**src/rtl/lc3_execute.sv**
```systemverilog
// LC-3 execute stage: ALU, address adder and the execute/memory pipeline register.
// Register-file read addresses are driven combinationally from the incoming IR.
module lc3_execute #(
  parameter int DATA_W = 16
) (
  input  logic              clock,
  input  logic              reset,
  input  logic              enable_execute,
  input  logic [5:0]        E_Control,
  input  logic [1:0]        W_Control_in,
  input  logic              Mem_Control_in,
  input  logic [15:0]       IR,
  input  logic [DATA_W-1:0] npc_in,
  input  logic [DATA_W-1:0] VSR1,
  input  logic [DATA_W-1:0] VSR2,
  output logic [2:0]        sr1,
  output logic [2:0]        sr2,
  output logic [DATA_W-1:0] aluout,
  output logic [DATA_W-1:0] pcout,
  output logic [DATA_W-1:0] M_Data,
  output logic [2:0]        dr,
  output logic [2:0]        NZP,
  output logic [15:0]       IR_exec,
  output logic [1:0]        W_Control_out,
  output logic              Mem_Control_out
);

  localparam logic [3:0] OP_BR  = 4'b0000;
  localparam logic [3:0] OP_ADD = 4'b0001;
  localparam logic [3:0] OP_LD  = 4'b0010;
  localparam logic [3:0] OP_ST  = 4'b0011;
  localparam logic [3:0] OP_AND = 4'b0101;
  localparam logic [3:0] OP_LDR = 4'b0110;
  localparam logic [3:0] OP_STR = 4'b0111;
  localparam logic [3:0] OP_NOT = 4'b1001;
  localparam logic [3:0] OP_LDI = 4'b1010;
  localparam logic [3:0] OP_STI = 4'b1011;
  localparam logic [3:0] OP_JMP = 4'b1100;
  localparam logic [3:0] OP_LEA = 4'b1110;

  logic [3:0] opcode;
  logic [1:0] alu_ctl;
  logic [1:0] pcsel1;
  logic       pcsel2;
  logic       op2sel;

  assign opcode  = IR[15:12];
  assign alu_ctl = E_Control[5:4];
  assign pcsel1  = E_Control[3:2];
  assign pcsel2  = E_Control[1];
  assign op2sel  = E_Control[0];

  // Stores read their data register through port 2 from the DR field.
  always_comb begin
    sr1 = IR[8:6];
    sr2 = IR[2:0];
    if (opcode == OP_ST || opcode == OP_STR || opcode == OP_STI)
      sr2 = IR[11:9];
  end

  logic [DATA_W-1:0] imm5_sext;
  logic [DATA_W-1:0] off6_sext;
  logic [DATA_W-1:0] off9_sext;
  logic [DATA_W-1:0] off11_sext;

  assign imm5_sext  = {{(DATA_W-5){IR[4]}},   IR[4:0]};
  assign off6_sext  = {{(DATA_W-6){IR[5]}},   IR[5:0]};
  assign off9_sext  = {{(DATA_W-9){IR[8]}},   IR[8:0]};
  assign off11_sext = {{(DATA_W-11){IR[10]}}, IR[10:0]};

  logic [DATA_W-1:0] op2;
  logic [DATA_W-1:0] alu_res;

  always_comb begin
    op2 = op2sel ? VSR2 : imm5_sext;
    alu_res = '0;
    case (alu_ctl)
      2'b00:   alu_res = VSR1 + op2;
      2'b01:   alu_res = VSR1 & op2;
      2'b10:   alu_res = ~VSR1;
      default: alu_res = '0;
    endcase
  end

  logic [DATA_W-1:0] add_a;
  logic [DATA_W-1:0] add_b;
  logic [DATA_W-1:0] addr;

  always_comb begin
    add_a = pcsel2 ? npc_in : VSR1;
    add_b = '0;
    case (pcsel1)
      2'b00:   add_b = off11_sext;
      2'b01:   add_b = off9_sext;
      2'b10:   add_b = off6_sext;
      default: add_b = '0;
    endcase
    addr = add_a + add_b;
  end

  logic [DATA_W-1:0] aluout_d, aluout_q;
  logic [DATA_W-1:0] pcout_d, pcout_q;
  logic [DATA_W-1:0] m_data_d, m_data_q;
  logic [2:0]        dr_d, dr_q;
  logic [2:0]        nzp_d, nzp_q;
  logic [15:0]       ir_exec_d, ir_exec_q;
  logic [1:0]        w_control_d, w_control_q;
  logic              mem_control_d, mem_control_q;

  // Next-state values; when the stage is stalled every register recirculates.
  always_comb begin
    aluout_d      = aluout_q;
    pcout_d       = pcout_q;
    m_data_d      = m_data_q;
    dr_d          = dr_q;
    nzp_d         = nzp_q;
    ir_exec_d     = ir_exec_q;
    w_control_d   = w_control_q;
    mem_control_d = mem_control_q;
    if (enable_execute) begin
      pcout_d       = addr;
      m_data_d      = VSR2;
      ir_exec_d     = IR;
      w_control_d   = W_Control_in;
      mem_control_d = Mem_Control_in;
      aluout_d      = addr;
      dr_d          = 3'b000;
      nzp_d         = 3'b000;
      case (opcode)
        OP_ADD, OP_AND, OP_NOT: begin
          aluout_d = alu_res;
          dr_d     = IR[11:9];
        end
        OP_LD, OP_LDR, OP_LDI, OP_LEA: dr_d = IR[11:9];
        OP_BR:  nzp_d = IR[11:9];
        OP_JMP: nzp_d = 3'b111;
        default: ;
      endcase
    end
  end

  always_ff @(posedge clock or posedge reset) begin
    if (reset) begin
      aluout_q      <= '0;
      pcout_q       <= '0;
      m_data_q      <= '0;
      dr_q          <= '0;
      nzp_q         <= '0;
      ir_exec_q     <= '0;
      w_control_q   <= '0;
      mem_control_q <= 1'b0;
    end else begin
      aluout_q      <= aluout_d;
      pcout_q       <= pcout_d;
      m_data_q      <= m_data_d;
      dr_q          <= dr_d;
      nzp_q         <= nzp_d;
      ir_exec_q     <= ir_exec_d;
      w_control_q   <= w_control_d;
      mem_control_q <= mem_control_d;
    end
  end

  assign aluout          = aluout_q;
  assign pcout           = pcout_q;
  assign M_Data          = m_data_q;
  assign dr              = dr_q;
  assign NZP             = nzp_q;
  assign IR_exec         = ir_exec_q;
  assign W_Control_out   = w_control_q;
  assign Mem_Control_out = mem_control_q;

endmodule

```
**config.mk**
```make
export PLATFORM = ihp-sg13g2
export DESIGN_NAME = lc3_execute
export DESIGN_NICKNAME = d
export VERILOG_FILES = /design/src/rtl/lc3_execute.sv
export SDC_FILE = /design/constraint.sdc
export NUM_CORES = 1
export LEC_CHECK = 0
export BUFFER_PORTS_ARGS = -buffer_cell sg13g2_buf_2
export CORE_UTILIZATION = 52
export CTS_CLUSTER_DIAMETER = 40
export DETAILED_ROUTE_END_ITERATION = 7
export PLACE_DENSITY = 0.78
export SYNTH_ARGS = -nofsm -noshare
export SYNTH_HDL_FRONTEND = slang
export SYNTH_SLANG_ARGS = --single-unit
export TNS_END_PERCENT = 30
```
**constraint.sdc**
```tcl
create_clock -name clock -period 4 [get_ports clock]
set_input_delay 1.2 -clock clock [delete_from_list [all_inputs] [get_ports clock]]
set_output_delay 1.2 -clock clock [all_outputs]
set_load 0.05 [all_outputs]
```
==> impl_metrics.json, run 1 <==
{
  "routabilityCongestion": 0.542,
  "num_vias": 5650,
  "slew_viol_final": 0,
  "initial_core_util_pct": 53.5,
  "yosys-top-cells-count": "o21ai_1 (82), nand2_1 (77), dfrbpq_1 (73), mux2_1 (67), nor2_1 (66)",
  "synth_flop_cell": "dfrbpq_1",
  "clk_latency_ns": 0.29,
  "cap_violations": 0,
  "vias_per_cell": 6.50,
  "placed_area_sq_um": 11200,
  "tightest_slew_ns": 0.331,
  "drive_gt1_share_pct": 21.9,
  "cts_sinks": 73,
  "wl_per_cell_um": 28.5,
  "tns_ns": 0,
  "seq_power_share_pct": 42.8,
  "crit_arrival_ns": 3.33,
  "synthTopCellsByArea": "dfrbpq_1 (35%), mux2_1 (12%), o21ai_1 (7.4%)",
  "worstPathMaxFanout": 7,
  "totalWireLength_mm": 24.8,
  "status": "finished with violations",
  "worstSetupStartpointType": "input pin",
  "hpwl_mm": 20.0,
  "wl_metal4_mm": 1.24,
  "p_int_mw": 1.94,
  "drc": 0,
  "synth.most_common_cell": "o21ai_1",
  "cts_buffer_depth": 2,
  "wl_metal2_mm": 12.8,
  "synth_seq_cells": 73,
  "avgSynthCellArea_sq_um": 14.6,
  "fin_area_sq_um": 12000,
  "numCtsBuffers": 17,
  "die_h_um": 174,
  "drt_iter0_drc": 452,
  "syn-instance-count": 694,
  "antenna_found_initial": 0,
  "port_buffers": 154,
  "crit_path_end_kind": "flop",
  "finalSetupViolations": 0,
  "cts_tree": "done",
  "ys_types": 35,
  "setup_slack_ns": 0.828,
  "syn_area_sq_um": 10100,
  "rsz0062_at_grt": "false",
  "grt_max_degree": 17,
  "boundaryPins": 155,
  "dp.cells": 845,
  "coreArea_sq_um": 18900,
  "switching_share_pct": 27.5,
  "power.density_nw_per_um2": 222,
  "rows": 36,
  "fin_skew_ns": 0,
  "clk_transition_reported_paths_ns": 0.03,
  "track_usage_pct": 10.9,
  "peakVddDrop_uv": 4030,
  "cts_setup_buffers": 0,
  "fmax_mhz": 315,
  "n_antenna_cell": 0,
  "area_growth_pct": 18.9,
  "gr-total-overflow": 0,
  "cts_max_level": 4,
  "clock_power_share_pct": 32.6,
  "die_x_um": 174,
  "yosysSeqAreaShare_pct": 35.4,
  "fin_crit_ns": 3.17,
  "p_sw_mw": 0.734,
  "hp-class": "reg2reg",
  "p_leak_nw": 503,
  "pwr-share-comb_pct": 24.6,
  "critPathRequiredTime_ns": 4.16,
  "clock-root-buffer": "buf_8",
  "fanout_violations": 1,
  "drtPass1Iterations": 5,
  "metal3_length_mm": 10.7,
  "synth_nets": 770,
  "ys_warn_count": 1,
  "antenna_left": 0,
  "grt_pass1_vias": 5442,
  "synth_top_area_share_pct": 35.4,
  "tapCellCount": 0,
  "final_hold_viol_count": 0,
  "violations": "fanout limit",
  "fin_crit_sh_pct": 79.3,
  "pre_cts_ws_ns": 0.569,
  "relSlewSlack_pct": 86.8,
  "cts_hold_buffers": 0,
  "fin_cells": 869,
  "final_nets": 940,
  "crit_type": "in2reg",
  "ctsResizeCount": 0,
  "grt_pass1_wl_mm": 38.1,
  "die_area_sq_um": 30400,
  "synth_largest_area_cell": "dfrbpq_1"
}
[layout make-up]
class                   instances  area (sq um)
repair buffers                205          1770
fillers                      1017          6870
multi-input cells             540          5720
flip-flops and latches         73          3580
clock inverters                 7          38.1
inverters                      27           154
clock buffers                  17           749
[state kept, by name, indices dropped and copies added (netlist names)]
name / count
M_Data: 16
NZP: 3
aluout: 16
pcout: 16
Mem_Control_out: 1
dr: 3
IR_exec: 16
W_Control_out: 2
[cell usage in the layout, fill, tap and decap left out, types with 15 or more instances in the layout]
cell      Yosys  layout
inv_1        23      30
nand2_1      77      77
nor2_1       66      66
o21ai_1      82      82
nor3_1       18      18
buf_1        31      51
mux2_1       67      67
buf_16        0      16
a22oi_1      18      18
dfrbpq_1     73      73
buf_2         7     154
nand2b_1     15      15
a21o_1       31      31
a21oi_1      58      58
[worst paths after layout]
path                              startpoint         end  slack (ns)  depth (start not counted)
worst min-delay path               aluout[8]   aluout[8]        0.29                          2
min in group asynchronous              reset      NZP[1]        1.19                          2
worst min register to register     aluout[8]   aluout[8]        0.29                          2
max in group asynchronous              reset  M_Data[13]        2.00                          5
worst max register to register    aluout[12]  aluout[12]        3.50                          3
worst max-delay path            E_Control[0]  aluout[15]        0.83                         14
[critical path: stages]
cell and delay [ns]:
buf_2 0.09, buf_1 0.17, nor2b_2 0.09, a221oi_1 0.27, nand4_1 0.23, a21o_1 0.15
a22oi_1 0.16, nor3_1 0.12, nor3_2 0.19, o21ai_1 0.16, and3_2 0.15, o21ai_1 0.11
a22oi_1 0.11, a221oi_1 0.13
[metal layers]
layer	part of all wire (%)	global-route usage, %
Metal2	52	28.7
Metal3	43	16.3
Metal4	5.0	0.178
Metal5	0	0
[metrics by stage]
stage	total power [mW]	hold WS [ns]	util, %
finish	2.67	0.291	63.6
global route	2.77	0.304	63.6
CTS	2.68	0.293	63.6
detailed placement	1.80	0.283	59.4
global placement	1.78	0.278	59.4
floorplan	1.62	0.416	-
[logic make-up after synthesis]
family / count (synthesis) / share of synthesized area, %
flip-flops: 73 / 35.4
AND/OR/NAND/NOR: 243 / 20.1
AO/OA/AOI/OAI: 204 / 20.6
XOR/XNOR: 22 / 3.16
multiplexers: 71 / 12.8
buffers and inverters: 81 / 7.94
[power groups by stage]
| stage | sequential (mW) | combinational (mW) | clock (mW) |
|---|---|---|---|
| 2_1_floorplan | 1.32 | 0.302 | 0 |
| 5_1_grt | 1.15 | 0.706 | 0.914 |
| 3_5_place_dp | 1.15 | 0.655 | 0 |
| 6_report | 1.14 | 0.658 | 0.870 |
| 4_1_cts | 1.14 | 0.659 | 0.877 |
| 3_3_place_gp | 1.15 | 0.638 | 0 |
Power figures use the tool's default switching activity.
==> run 2: changes to the inputs <==
==> constraint.sdc (replaced) <==
create_clock -name clock -period 3.1 [get_ports clock]
set_input_delay 0.93 -clock clock [delete_from_list [all_inputs] [get_ports clock]]
set_output_delay 0.93 -clock clock [all_outputs]
set_load 0.05 [all_outputs]
==> run 2 against run 1 <==
  * The flow still finishes with violations (fanout limit)
  * Critical path depth did not move
  * Register-to-register slack got worse by 0.91 ns
  * Clock power rose by 28%
  * Hold slack improved by 0.0010 ns
  * First-iteration DRC count increased by 5.5%
  * Clock-buffer cell count is the same
  * Largest cell class unchanged
==> impl_metrics.json, run 2 (synthesized netlist as in run 1, its figures left out) <==
{
  "gr-total-overflow": 0,
  "area_growth_pct": 19.4,
  "cp_slowest_stage_delay_ns": 0.27,
  "whs_endpoint": "pcout[9]",
  "hp-start": "pcout[9]",
  "wl_per_cell_um": 28.0,
  "r2r_end": "aluout[12]",
  "crit_path_end_kind": "flop",
  "die_area_sq_um": 30400,
  "clk_transition_reported_paths_ns": 0.03,
  "fin_area_sq_um": 12100,
  "final_nets": 946,
  "n_antenna_cell": 0,
  "cts_hold_buffers": 0,
  "totalWireLength_mm": 24.5,
  "track_usage_pct": 10.8,
  "port_buffers": 154,
  "num_vias": 5558,
  "crit_arrival_ns": 2.99,
  "cts_tree": "done",
  "grt_pass1_wl_mm": 37.9,
  "drt_iter0_drc": 477,
  "hpwl_mm": 20.2,
  "fmax_mhz": 351,
  "vias_per_cell": 6.35,
  "drtPass1Iterations": 4,
  "cts_sinks": 73,
  "status": "finished with violations",
  "whs_path_depth": 2,
  "wl_metal2_mm": 12.8,
  "tightest_slew_ns": 0.334,
  "path_buf_inv": 2,
  "mostFrequentLayoutCell": "buf_2",
  "violations": "fanout limit",
  "path_cells": "buf_2, buf_4, nor2b_2, a221oi_1, nand4_1, a21o_1, a22oi_1, nor3_1, nor3_2, o21ai_1, and3_2, o21ai_1, a22oi_1, a221oi_1",
  "final_hold_viol_count": 0,
  "ff2ff_setup_slack_ns": 2.59,
  "boundaryPins": 155,
  "numCtsBuffers": 17,
  "worstPathMaxFanout": 8,
  "tapCellCount": 0,
  "die_h_um": 174,
  "cts_setup_buffers": 0,
  "rsz0062_at_grt": "false",
  "tns_ns": 0,
  "grt_pass1_vias": 5509,
  "drc": 0,
  "cpLargestDelayFamily": "compound AO/OA/AOI/OAI gates",
  "metal3_length_mm": 10.7,
  "slew_viol_final": 0,
  "setup_slack_ns": 0.252,
  "fin_crit_sh_pct": 91.9,
  "cap_violations": 0,
  "slowest_stage": "a221oi_1",
  "placed_area_sq_um": 11300,
  "cts_buffer_depth": 2,
  "drive_gt1_share_pct": 21.8,
  "mostFrequentLayoutCells": "buf_2 (154), o21ai_1 (82), nand2_1 (77), dfrbpq_1 (73), mux2_1 (67)",
  "worstSetupStartpointType": "input pin",
  "grt_max_degree": 17,
  "fin_crit_ns": 2.85,
  "relSlewSlack_pct": 86.7,
  "r2r-start": "aluout[12]",
  "rows": 36,
  "fill_cells": 981,
  "antenna_left": 0,
  "ctsResizeCount": 0,
  "power.density_nw_per_um2": 285,
  "coreArea_sq_um": 18900,
  "peakVddDrop_uv": 7440,
  "finalSetupViolations": 0,
  "clk_latency_ns": 0.29,
  "fin_skew_ns": 0,
  "multi_input_area_sq_um": 5720,
  "die_x_um": 174,
  "rr_worst_depth": 3,
  "routed.top_layer": "Metal4",
  "routabilityCongestion": 0.543,
  "crit_type": "in2reg",
  "initial_core_util_pct": 53.5,
  "p_leak_nw": 510,
  "seqCellArea_sq_um": 3580,
  "antenna_found_initial": 0,
  "cts_max_level": 4,
  "critPathRequiredTime_ns": 3.25,
  "pre_cts_ws_ns": 0.0255,
  "fanout_violations": 1,
  "wl_metal4_um": 988,
  "hp-class": "reg2reg",
  "clock-root-buffer": "buf_8"
}
==> run 2: through the flow <==
stage | cells | utilization, % | total power, mW | hold slack (ns)
floorplan | 694 | - | 2.09 | 0.416
global placement | 851 | 59.7 | 2.31 | 0.281
detailed placement | 851 | 59.7 | 2.33 | 0.283
CTS | 875 | 63.9 | 3.45 | 0.293
global route | 875 | 63.9 | 3.56 | 0.305
finish | 875 | 63.9 | 3.43 | 0.292
==> run 2: routing by layer <==
layer | track usage (%) | vias up
Metal1 | - | 2815
Metal2 | 28.2 | 2547
Metal3 | 16.3 | 196
Metal4 | 0.283 | 0
Metal5 | 0 | -
==> run 2: worst max path at each step <==
stage	start	end	depth (start not counted)
2_1_floorplan	VSR1[1]	pcout[12]	14
3_3_place_gp	E_Control[0]	aluout[12]	14
3_5_place_dp	E_Control[0]	aluout[15]	14
4_1_cts	E_Control[0]	aluout[15]	14
5_1_grt	E_Control[0]	aluout[15]	14
6_report	E_Control[0]	aluout[15]	14
==> run 2: final cells by class <==
cell class / count / area share (%)
repair buffers: 211 / 15.1
clock buffers: 17 / 6.22
multi-input cells: 540 / 47.4
clock inverters: 7 / 0.316
inverters: 27 / 1.28
flip-flops and latches: 73 / 29.7
==> run 2: power by group <==
group / switching [mW] / total (mW) / internal, mW
clock network: 0.332 / 1.11 / 0.778
registers: 0.0485 / 1.47 / 1.43
logic: 0.553 / 0.849 / 0.296
total: 0.933 / 3.43 / 2.50
==> run 2: worst register-to-register path: cells and delay by family (launching register included) <==
family	cells	stage delay (ns)
simple gates	1	0.07
flops	1	0.18
compound gates	2	0.15
==> run 3: changes to the inputs <==
--- a/config.mk
+++ b/config.mk
@@ -6,6 +6,7 @@
 export NUM_CORES = 1
 export LEC_CHECK = 0
 export BUFFER_PORTS_ARGS = -buffer_cell sg13g2_buf_2
+export CORE_ASPECT_RATIO = 0.9
 export CORE_UTILIZATION = 52
 export CTS_CLUSTER_DIAMETER = 40
 export DETAILED_ROUTE_END_ITERATION = 7
==> run 3 against run 2 <==
  * The flow still finishes with violations (fanout limit)
  * Power rose by 0.44%
  * Worst setup slack got worse by 0.018 ns
  * Clock-buffer cell count did not move
  * Cell count fell by 0.34%
  * Critical path depth did not move
  * Register-to-register slack barely moved
  * Non-clock buffer count fell by 3
  * Sequential power barely moved
  * Combinational power rose by 0.7%
  * Hold slack barely moved
  * Maximum frequency fell by 0.64%
  * Critical path type unchanged
  * Critical endpoint unchanged
==> impl_metrics.json, run 3 (synthesized netlist as in run 1, its figures left out) <==
{
  "peakVddDrop_uv": 17400,
  "fmax_mhz": 349,
  "routabilityCongestion": 0.585,
  "fin_skew_ns": 0,
  "die_h_um": 167,
  "wl_per_cell_um": 28.6,
  "clock-root-buffer": "buf_8",
  "cp_slowest_stage_delay_ns": 0.26,
  "fin_crit_sh_pct": 92.5,
  "ctsResizeCount": 0,
  "die_area_sq_um": 30400,
  "port_buffers": 154,
  "tapCellCount": 0,
  "antenna_left": 0,
  "worstPathMaxFanout": 8,
  "cts_setup_buffers": 0,
  "grt_pass1_vias": 5690,
  "crit_type": "in2reg",
  "boundaryPins": 155,
  "cts_buffer_depth": 2,
  "drtPass1Iterations": 5,
  "routed.top_layer": "Metal4",
  "crit_path_end_kind": "flop",
  "drc": 0,
  "worstSetupStartpointType": "input pin",
  "die_x_um": 182,
  "relSlewSlack_pct": 84.5,
  "switching_share_pct": 27.5,
  "hp-start": "IR_exec[10]",
  "power.density_nw_per_um2": 286,
  "wl_metal2_mm": 12.5,
  "area_growth_pct": 19.2,
  "cts_max_level": 4,
  "mostFrequentLayoutCell": "buf_2",
  "slowest_stage": "nand4_1",
  "grt_pass1_wl_mm": 39.0,
  "status": "finished with violations",
  "holdWs_ns": 0.292,
  "track_usage_pct": 11.0,
  "whs_path_depth": 2,
  "p_int_mw": 2.50,
  "rows": 34,
  "crit_arrival_ns": 3.02,
  "slew_viol_final": 0,
  "initial_core_util_pct": 53.7,
  "cts_hold_buffers": 0,
  "critPathRequiredTime_ns": 3.25,
  "path_cells": "buf_2, buf_1, and4_2, a221oi_1, nand4_1, a21o_1, a22oi_1, nor3_1, nor3_2, o21ai_1, and3_2, o21ai_1, a22oi_1, a221oi_1",
  "fanout_violations": 1,
  "mostFrequentLayoutCells": "buf_2 (160), o21ai_1 (82), nand2_1 (77), dfrbpq_1 (73), mux2_1 (67)",
  "drt_iter0_drc": 477,
  "hpwl_mm": 20.1,
  "numCtsBuffers": 17,
  "num_vias": 5610,
  "p_sw_mw": 0.949,
  "clk_latency_ns": 0.29,
  "finalSetupViolations": 0,
  "hp-class": "reg2reg",
  "metal3_length_mm": 11.0,
  "vias_per_cell": 6.43,
  "seq_power_share_pct": 42.7,
  "fin_crit_ns": 2.87,
  "rsz0062_at_grt": "false",
  "grt_max_degree": 17,
  "drive_gt1_share_pct": 22.5,
  "setup_slack_ns": 0.234,
  "totalWireLength_mm": 24.9,
  "pwr-share-comb_pct": 24.8,
  "tightest_slew_ns": 0.389,
  "cts_tree": "done",
  "final_nets": 943,
  "cts_sinks": 73,
  "wl_metal4_mm": 1.36,
  "gr-total-overflow": 0,
  "whs_endpoint": "IR_exec[10]",
  "r2r-start": "aluout[12]",
  "violations": "fanout limit",
  "pre_cts_ws_ns": -0.00262,
  "cap_violations": 0,
  "clk_transition_reported_paths_ns": 0.03,
  "ff2ff_setup_slack_ns": 2.58,
  "n_antenna_cell": 0,
  "rr_worst_depth": 3,
  "clock_power_share_pct": 32.5,
  "coreArea_sq_um": 18800,
  "final_hold_viol_count": 0,
  "antenna_found_initial": 0,
  "r2r_end": "aluout[12]",
  "p_leak_nw": 504
}
## run 3: per-stage QoR
step	std cells	instance area (sq um)	total power [mW]	TNS (ns)	util, %
final	872	12000	3.45	0	64.0
after global routing	872	12000	3.57	0	64.0
after CTS	872	12000	3.46	0	64.0
after detailed placement	848	11300	2.33	-0.00262	59.8
after global placement	848	11300	2.30	0	59.8
after floorplan	694	10100	2.09	0	-
## run 3: power by group through the flow
stage,clock [mW],sequential (mW),combinational (mW)
6_report,1.12,1.47,0.855
3_5_place_dp,0,1.48,0.849
3_3_place_gp,0,1.48,0.829
2_1_floorplan,0,1.70,0.390
4_1_cts,1.13,1.47,0.855
5_1_grt,1.17,1.48,0.918
## run 3: cell type report
cell class | instances | area [sq um]
Sequential cell | 73 | 3580
Clock buffer | 17 | 749
Fill cell | 989 | 6780
Clock inverter | 7 | 38.1
Inverter | 27 | 154
Timing Repair Buffer | 208 | 1800
Multi-Input combinational cell | 540 | 5720
## run 3: critical path: cells and delay by family
family                 cells  cell delay, ns
AND/OR/NAND/NOR            5            0.83
AO/OA/AOI/OAI              7            1.00
buffers and inverters      2            0.24
## run 3: per-layer routing
metal,track usage (%),vias to the layer above
Metal1,-,2814
Metal2,27.8,2541
Metal3,16.9,255
Metal4,0.428,0
Metal5,0,-
## run 3: worst max path at each step
stage | startpoint | slack (ns) | end
after floorplan | VSR1[1] | 0.38 | pcout[12]
after global placement | E_Control[0] | 0.15 | aluout[15]
after detailed placement | E_Control[0] | -0.003 | aluout[15]
after CTS | E_Control[0] | 0.32 | aluout[15]
after global routing | E_Control[0] | 0.06 | aluout[15]
final | E_Control[0] | 0.23 | aluout[15]
